<file path="config.mk">
export PLATFORM = asap7
export DESIGN_NAME = td4_regfile
export DESIGN_NICKNAME = d
export VERILOG_FILES = /design/src/rtl/td4_pkg.sv /design/src/rtl/td4_pc.sv /design/src/rtl/td4_regfile.sv
export SDC_FILE = /design/constraint.sdc
export NUM_CORES = 1
export LEC_CHECK = 0
export ABC_AREA = 1
export BUFFER_PORTS_ARGS = -buffer_cell BUFx2_ASAP7_75t_R
export CAP_MARGIN = 40
export CELL_PAD_IN_SITES_DETAIL_PLACEMENT = 1
export CELL_PAD_IN_SITES_GLOBAL_PLACEMENT = 1
export CORE_MARGIN = 1.5
export CORE_UTILIZATION = 36
export CORNER = TC
export DETAILED_ROUTE_END_ITERATION = 6
export GPL_ROUTABILITY_DRIVEN = 0
export PLACE_DENSITY = 0.85
export SLEW_MARGIN = 20
export SYNTH_ARGS = -nofsm -noshare
export SYNTH_HDL_FRONTEND = slang
export SYNTH_SLANG_ARGS = --single-unit
</file>
<file path="constraint.sdc">
# times in ps, capacitances in fF
create_clock -name CLK -period 170 [get_ports CLK]
set_input_delay 34 -clock CLK [delete_from_list [all_inputs] [get_ports CLK]]
set_output_delay 34 -clock CLK [all_outputs]
set_load 2 [all_outputs]
</file>
<file path="src/rtl/td4_pkg.sv">
// Shared defaults and LOAD-vector bit positions for the TD4 register file.
package td4_pkg;

  localparam int unsigned TD4_DATA_W = 4;
  localparam int unsigned TD4_ADDR_W = 4;
  localparam int unsigned TD4_NREG   = 2;

  localparam int unsigned LD_A = 0;
  localparam int unsigned LD_B = 1;

  // Output-port and PC enables sit directly above the general registers.
  function automatic int unsigned ld_out(input int unsigned nreg);
    return nreg;
  endfunction

  function automatic int unsigned ld_pc(input int unsigned nreg);
    return nreg + 1;
  endfunction

endpackage : td4_pkg

</file>
<file path="src/rtl/td4_pc.sv">
// TD4 program counter: loadable, stallable, free-running counter with a
// one-cycle pulse when it rolls over from all-ones to zero.
module td4_pc #(
  parameter int unsigned ADDR_W = 4,
  parameter int unsigned DATA_W = 4
) (
  input  logic              clk,
  input  logic              rst_n,
  input  logic              stall,
  input  logic              load_n,
  input  logic [DATA_W-1:0] load_data,
  output logic [ADDR_W-1:0] pc,
  output logic              wrap
);

  logic [ADDR_W-1:0] pc_next_c;
  logic              wrap_next_c;

  // Next PC: a load takes the bus value (width-adjusted); otherwise count up.
  always_comb begin
    pc_next_c   = pc;
    wrap_next_c = 1'b0;
    if (!stall) begin
      if (!load_n) begin
        pc_next_c = ADDR_W'(load_data);
      end else begin
        pc_next_c   = pc + ADDR_W'(1);
        wrap_next_c = &pc;
      end
    end
  end

  always_ff @(posedge clk or negedge rst_n) begin
    if (!rst_n) begin
      pc   <= '0;
      wrap <= 1'b0;
    end else begin
      pc   <= pc_next_c;
      wrap <= wrap_next_c;
    end
  end

endmodule : td4_pc

</file>
<file path="src/rtl/td4_regfile.sv">
// TD4 register file: general registers, output port, carry flag and PC,
// all written from one shared bus under active-low per-destination enables.
module td4_regfile
  import td4_pkg::*;
#(
  parameter int unsigned DATA_W = TD4_DATA_W,
  parameter int unsigned NREG   = TD4_NREG,
  parameter int unsigned ADDR_W = TD4_ADDR_W
) (
  input  logic                   CLK,
  input  logic                   RST,
  input  logic                   STALL,
  input  logic [NREG+1:0]        LOAD,
  input  logic [DATA_W-1:0]      IN_DATA,
  input  logic                   CARRY_IN,
  output logic [NREG*DATA_W-1:0] OUT_REG,
  output logic [DATA_W-1:0]      OUT_PORT,
  output logic [ADDR_W-1:0]      ADDRESS,
  output logic                   CARRY,
  output logic                   WRAP
);

  localparam int unsigned LD_OUT_IDX = ld_out(NREG);
  localparam int unsigned LD_PC_IDX  = ld_pc(NREG);

  logic [DATA_W-1:0] gpr_q [NREG];

  // One enable-gated register per general-purpose slot.
  for (genvar i = 0; i < NREG; i++) begin : g_gpr
    always_ff @(posedge CLK or negedge RST) begin
      if (!RST) begin
        gpr_q[i] <= '0;
      end else if (!STALL && !LOAD[i]) begin
        gpr_q[i] <= IN_DATA;
      end
    end

    assign OUT_REG[i*DATA_W +: DATA_W] = gpr_q[i];
  end

  always_ff @(posedge CLK or negedge RST) begin
    if (!RST) begin
      OUT_PORT <= '0;
    end else if (!STALL && !LOAD[LD_OUT_IDX]) begin
      OUT_PORT <= IN_DATA;
    end
  end

  // Carry reflects the most recent executed instruction, so it follows
  // CARRY_IN on every unstalled edge.
  always_ff @(posedge CLK or negedge RST) begin
    if (!RST) begin
      CARRY <= 1'b0;
    end else if (!STALL) begin
      CARRY <= CARRY_IN;
    end
  end

  td4_pc #(
    .ADDR_W (ADDR_W),
    .DATA_W (DATA_W)
  ) u_pc (
    .clk       (CLK),
    .rst_n     (RST),
    .stall     (STALL),
    .load_n    (LOAD[LD_PC_IDX]),
    .load_data (IN_DATA),
    .pc        (ADDRESS),
    .wrap      (WRAP)
  );

endmodule : td4_regfile

</file>
==> qor.csv, run 1 <==
stage,metric,value,unit
run_status,status,"finished, violations left",
run_status,violated checks,setup timing,
detailed_routing,initial drt markers,12,
power_and_ir_drop,leak pwr,14.1,nW
placement,detailed placement HPWL,240,um
clock_network,CTS H-tree lvls,1,
floorplan,Die ar.,83.2,um2
critical_path,critical path launch point type,flop,
sta,Final TNS setup,-184,ps
detailed_routing,vias per cell,4.81,
grt,largest net degree at the start of global routing,19,
detailed_routing,final WL,324,um
yosys,Syn. warnings,1,
critical_path,r2r setup slk,-13,ps
detailed_routing,Routed Antenna Nets,0,
detailed_routing,DR pass1 iterations,2,
critical_path,CP required,136,ps
critical_path,crit path kind,flop to primary output,
cells_and_area,fin nets,185,
detailed_routing,Avg WL per Cell,1.50,um
yosys,Syn Inst Count,98,
cells_and_area,post-layout util,0.561,
power_and_ir_drop,peak supply drop,3.97,mV
floorplan,die width,9.12,um
sta,final count of hold timing violations,0,
clock_network,clock slew at reported path FFs,34,ps
critical_path,Worst Setup End Kind,primary output,
sta,Rel. slew slack,0.749,
clock_network,CTS root buf,BUFx2,
detailed_routing,Vias,1039,
grt,vias in the first global route,1097,
sta,setup ws final,-20.2,ps
power_and_ir_drop,PD cells,16900,nW/um2
min_path,Hold Crit Class,input port to flop,
grt,Overflow after GRT,0,
sta,Slew @ Worst Pin,80.4,ps
grt,wire length of the first global-routing pass,522,um
floorplan,Initial Util,0.372,
yosys,"Cell Area, Synth",13.5,um2
yosys,Mapped Avg Cell Area,0.138,um2
cells_and_area,layout cell share with drive strength beyond 1,0.488,
detailed_routing,drt drc,0,
clock_network,Clock Latency Late Sink,44,ps
sta,Final setup viols,21,
placement,DP Worst Slack,-11.0,ps
floorplan,Top Ports,30,
sta,RSZ-0062 raised after global routing,true,
sta,Final Skew,2.63,ps
sta,Slew Limit Fails,0,
sta,Final Critical Period,190,ps
cells_and_area,diode count,0,
floorplan,site row count,22,
cells_and_area,Layout area overhead,50.6,%
yosys,"Seq/Total Area, Yosys",0.505,
floorplan,Die Span Y,9.12,um
yosys,Netlist cell types,15,
job,Max-Cap Viols,0,
critical_path,CP Data Arrival Time,156,ps
critical_path,Crit Path Max Fanout,2,
clock_network,clock tree sinks,18,
clock_network,CTS tree,done,
sta,highest clock rate,5.26,GHz
clock_network,total CTS buffers,3,
clock_network,clock buffer depth,2,
sta,Tcrit/Tclk final,1.12,
floorplan,Core Region,36.2,um2
grt,Total Routing Usage GR,0.0475,
placement,Port Buf Inserts,29,
yosys,Seq cells post-synth,18,
-- worst paths after layout --
| path | from | end | cells after the start |
|---|---|---|---|
| setup / recovery | u_pc.pc[2]$_DFFE_PN0N_ | ADDRESS[2] | 2 |
| hold / removal | CARRY_IN | CARRY$_DFFE_PN0N_ | 2 |
| setup reg to reg | u_pc.pc[0]$_DFFE_PN0N_ | u_pc.pc[2]$_DFFE_PN0N_ | 6 |
| hold reg to reg | OUT_REG[2]$_DFFE_PN0P_ | OUT_REG[2]$_DFFE_PN0P_ | 2 |
| max in group asynchronous | RST | u_pc.pc[0]$_DFFE_PN0N_ | 2 |
| min in group asynchronous | RST | OUT_REG[1]$_DFFE_PN0P_ | 2 |
-- power breakdown --
group	internal, mW	switching, mW	total [mW]	leakage (nW)
logic	0.0766	0.0650	0.142	10.5
registers	0.118	0.00728	0.126	3.10
clock network	0.0379	0.0395	0.0774	0.443
-- per-stage QoR --
step                total power, mW  instance area, um2  std cells  hold slack (ps)
floorplan                     0.195                14.3        115             12.8
global placement              0.226                17.5        188             46.8
detailed placement            0.228                17.5        188             48.2
CTS                           0.336                19.7        210             1.87
global route                  0.357                20.3        216            0.141
finish                        0.345                20.3        216             3.41
-- placed cells by master, fill, tap and decap left out --
| master | count |
|---|---|
| TIEHIx1 | 18 |
| AOI21x1 | 5 |
| NAND2x2 | 1 |
| BUFx6f | 2 |
| NOR3x1 | 1 |
| OA21x2 | 1 |
| DFFASRHQNx1 | 18 |
| BUFx2 | 15 |
| AO21x2 | 12 |
| OAI21x1 | 1 |
| BUFx8 | 1 |
| NAND2x1 | 5 |
| AOI22x1 | 2 |
| AO21x1 | 1 |
| INVx2 | 6 |
| INVx1 | 20 |
| NOR2x1 | 17 |
| BUFx3 | 43 |
| OR2x2 | 3 |
-- state kept, by name (all words and copies together) (netlist names) --
| signal | count |
|---|---|
| CARRY | 1 |
| OUT_PORT | 4 |
| OUT_REG | 8 |
| u_pc.pc | 4 |
| u_pc.wrap | 1 |
-- worst max-delay path, cell delays in order (launching register included) --
cell and delay (ps):
DFFASRHQNx1 70, INVx1 19, BUFx3 22
-- logic make-up after synthesis --
family          share of synthesized area
buf+inv                             0.133
simple gates                        0.180
compound gates                      0.178
flops                               0.505
other cells                       0.00324
-- cells in the mapped netlist (all sizes together) --
cell type / count / area, um2
NAND2: 6 / 0.525
TIEHI: 1 / 0.0437
AOI21: 5 / 0.583
OR2: 3 / 0.262
INV: 26 / 1.21
AOI22: 2 / 0.292
OA21: 1 / 0.102
OAI21: 1 / 0.117
BUF: 4 / 0.583
AO21: 13 / 1.31
NOR3: 1 / 0.160
NOR2: 17 / 1.49
DFFASRHQN: 18 / 6.82
-- area by class of cell --
class                   instances  area (um2)
well taps                      44        1.28
repair buffers                 57        4.93
fillers                       307        15.9
tie cells                      18       0.787
multi-input cells              49        4.90
clock buffers                   4       0.394
inverters                      26        1.22
flip-flops and latches         18        6.82
-- metal layers --
metal	up-vias	routed length [um]	track usage
M7	-	0	0
M6	0	0	0
M5	0	9	0.0123
M4	13	22	0.0200
M3	59	169	0.0992
M2	550	122	0.0988
M1	417	-	-
-- what timing repair did --
| item | 4_1_cts | 5_1_grt |
|---|---|---|
| setup buffers | 17 | 6 |
| endpoints found under the setup margin | 21 | 21 |
| pin swaps | 0 | 1 |
| gates resized for setup | 19 | 2 |
| hold buffers | 1 | 0 |
| endpoints found under the hold margin | 18 | 0 |
(Power assumes the default switching activity.)
==> run 2, diff against run 1 <==
- REMOVE_ABC_BUFFERS: not set -> 1
==> qor.csv, run 2 (synthesis results as in run 1) <==
stage,metric,value,unit,change
run_status,status,"finished, violations left",,unchanged
run_status,violated checks,setup timing,,unchanged
sta,Final Critical Period,199,ps,was 190 ps
clock_network,Clock Latency Late Sink,46,ps,was 44 ps
detailed_routing,DR pass1 iterations,2,,unchanged
sta,highest clock rate,5.04,GHz,was 5.26 GHz
critical_path,Crit-path slowest cell,DFFASRHQNx1,,unchanged
cells_and_area,fillers,283,,was 307
floorplan,Initial Util,0.372,,unchanged
sta,setup ws final,-28.6,ps,was -20.2 ps
critical_path,reg2reg start,u_pc.pc[1]$_DFFE_PN0N_,,was u_pc.pc[0]$_DFFE_PN0N_
detailed_routing,final WL,355,um,was 324 um
power_and_ir_drop,PD cells,17000,nW/um2,was 16900 nW/um2
sta,Tcrit/Tclk final,1.17,,was 1.12
floorplan,Core Region,36.2,um2,unchanged
detailed_routing,Routed Antenna Nets,0,,unchanged
cells_and_area,Layout area overhead,52.3,%,was 50.6%
critical_path,Crit Path Max Fanout,2,,unchanged
placement,DP Worst Slack,-5.09,ps,was -11.0 ps
detailed_routing,Vias,1095,,was 1039
clock_network,CTS root buf,BUFx2,,unchanged
clock_network,clock tree sinks,18,,unchanged
min_path,hold_sp,CARRY_IN,,unchanged
cells_and_area,fin nets,187,,was 185
sta,Slew @ Worst Pin,82.4,ps,was 80.4 ps
detailed_routing,DR WL M3,192,um,was 169 um
cells_and_area,max reg flops,8,,unchanged
clock_network,clock slew at reported path FFs,33,ps,was 34 ps
critical_path,critical-path cell list,INVx2 > BUFx3 > BUFx6f,,was INVx1 > BUFx3
floorplan,die width,9.12,um,unchanged
power_and_ir_drop,internal power,236,uW,was 233 uW
grt,Overflow after GRT,0,,unchanged
critical_path,"slowest stage delay, CP",71,ps,was 70 ps
cells_and_area,diode count,0,,unchanged
sta,RSZ-0062 raised after global routing,true,,unchanged
critical_path,critical path launch point type,flop,,unchanged
sta,Final TNS setup,-202,ps,was -184 ps
detailed_routing,drt drc,0,,unchanged
placement,detailed placement HPWL,242,um,was 240 um
critical_path,Worst Setup End Kind,primary output,,unchanged
clock_network,CTS H-tree lvls,1,,unchanged
power_and_ir_drop,leak pwr,14.3,nW,was 14.1 nW
critical_path,CP Data Arrival Time,165,ps,was 156 ps
detailed_routing,Avg WL per Cell,1.63,um,was 1.50 um
sta,Rel. slew slack,0.743,,was 0.749
job,Max-Cap Viols,0,,unchanged
critical_path,Critical Path Start,u_pc.pc[1]$_DFFE_PN0N_,,was u_pc.pc[2]$_DFFE_PN0N_
floorplan,site row count,22,,unchanged
clock_network,CTS tree,done,,unchanged
detailed_routing,M2 Routed Length,125,um,was 122 um
critical_path,CP required,136,ps,about the same
grt,wire length of the first global-routing pass,558,um,was 522 um
cells_and_area,layout cell share with drive strength beyond 1,0.489,,was 0.488
floorplan,Top Ports,30,,unchanged
floorplan,Die ar.,83.2,um2,unchanged
sta,final count of hold timing violations,0,,unchanged
critical_path,crit path kind,flop to primary output,,unchanged
detailed_routing,vias per cell,5.02,,was 4.81
power_and_ir_drop,Switching Fraction,0.326,,was 0.324
placement,Port Buf Inserts,29,,unchanged
min_path,Hold Crit Class,input port to flop,,unchanged
power_and_ir_drop,Net Switching,114,uW,was 112 uW
grt,largest net degree at the start of global routing,19,,unchanged
power_and_ir_drop,Comb pwr share,0.419,,was 0.411
cells_and_area,most frequent cells in the layout,"44 x BUFx3, 21 x INVx1, 18 x DFFASRHQNx1, 18 x TIEHIx1, 17 x NOR2x1",,"was 43 x BUFx3, 20 x INVx1, 18 x DFFASRHQNx1, 18 x TIEHIx1, 17 x NOR2x1"
grt,vias in the first global route,1093,,was 1097
power_and_ir_drop,peak supply drop,5.40,mV,was 3.97 mV
floorplan,Die Span Y,9.12,um,unchanged
detailed_routing,initial drt markers,37,,was 12
sta,Final setup viols,20,,was 21
power_and_ir_drop,sequential power share,0.358,,was 0.365
detailed_routing,M4 wire length,19,um,was 22 um
cells_and_area,"commonest non-fill, non-tap cell in the layout",BUFx3,,unchanged
clock_network,clock buffer depth,2,,unchanged
sta,Slew Limit Fails,0,,unchanged
clock_network,total CTS buffers,3,,unchanged
grt,Total Routing Usage GR,0.0529,,was 0.0475
power_and_ir_drop,power share of the clock group,0.223,,was 0.224
sta,Final Skew,3.89,ps,was 2.63 ps
-- run 2: cell types whose count changed in the layout (fill, tap and decap cells not counted) --
cell	previous run	this run
BUFx3	43	44
INVx2	6	5
INVx1	20	21
BUFx6f	2	3
-- run 2: worst max-delay path, delay by kind of cell (launching register included) --
family,cells,cell delay [ps]
DFF,1,71
buffers and inverters,3,47
-- run 2: final timing paths --
check / slack (ps) / cells after the start / to
hold reg to reg: 74 / 2 / OUT_PORT[2]$_DFFE_PN0P_
hold / removal: 4 / 2 / CARRY$_DFFE_PN0N_
max in group asynchronous: 139 / 2 / u_pc.pc[0]$_DFFE_PN0N_
setup / recovery: -29 / 3 / ADDRESS[1]
min in group asynchronous: 8 / 2 / OUT_REG[3]$_DFFE_PN0P_
setup reg to reg: -11 / 6 / u_pc.pc[2]$_DFFE_PN0N_
-- run 2: cell type report --
| class | count | area [um2] | share of cell area |
|---|---|---|---|
| inverter | 26 | 1.21 | 0.0589 |
| multi-input combinational | 49 | 4.90 | 0.238 |
| tap | 44 | 1.28 | 0.0624 |
| tie | 18 | 0.787 | 0.0383 |
| clock buffer | 4 | 0.394 | 0.0191 |
| sequential | 18 | 6.82 | 0.332 |
| timing repair buffer | 59 | 5.16 | 0.251 |
-- run 2: stage by stage --
stage	hold slack, ps	utilization	cells	power (mW)	instance area (um2)
after floorplan	12.8	-	111	0.189	13.7
after detailed placement	47.3	0.483	189	0.228	17.5
after global placement	47.8	0.483	189	0.226	17.5
after CTS	3.94	0.551	212	0.341	20.0
final	4.47	0.567	218	0.350	20.6
after global routing	3.04	0.567	218	0.361	20.6
-- run 2: repair_timing --
item                       CTS  global route
setup buffers               18             7
hold buffers                 1             0
pin swaps                    5             6
setup endpoints to repair   20            21
hold endpoints to repair    18             0
resized for setup           21             1
-- run 2: routing by layer --
| metal | global-route usage | share of wire | up-vias |
|---|---|---|---|
| M7 | 0 | 0 | - |
| M6 | 0 | 0 | 0 |
| M5 | 0.0251 | 0.051 | 0 |
| M4 | 0.0181 | 0.054 | 19 |
| M3 | 0.117 | 0.54 | 50 |
| M2 | 0.0961 | 0.35 | 605 |
| M1 | - | - | 421 |
-- run 2: power groups by stage --
stage | clock network [mW] | logic [mW] | registers [mW]
floorplan | 0 | 0.0586 | 0.130
global route | 0.0813 | 0.154 | 0.126
detailed placement | 0 | 0.0981 | 0.130
CTS | 0.0787 | 0.137 | 0.125
global placement | 0 | 0.0963 | 0.130
finish | 0.0783 | 0.147 | 0.125
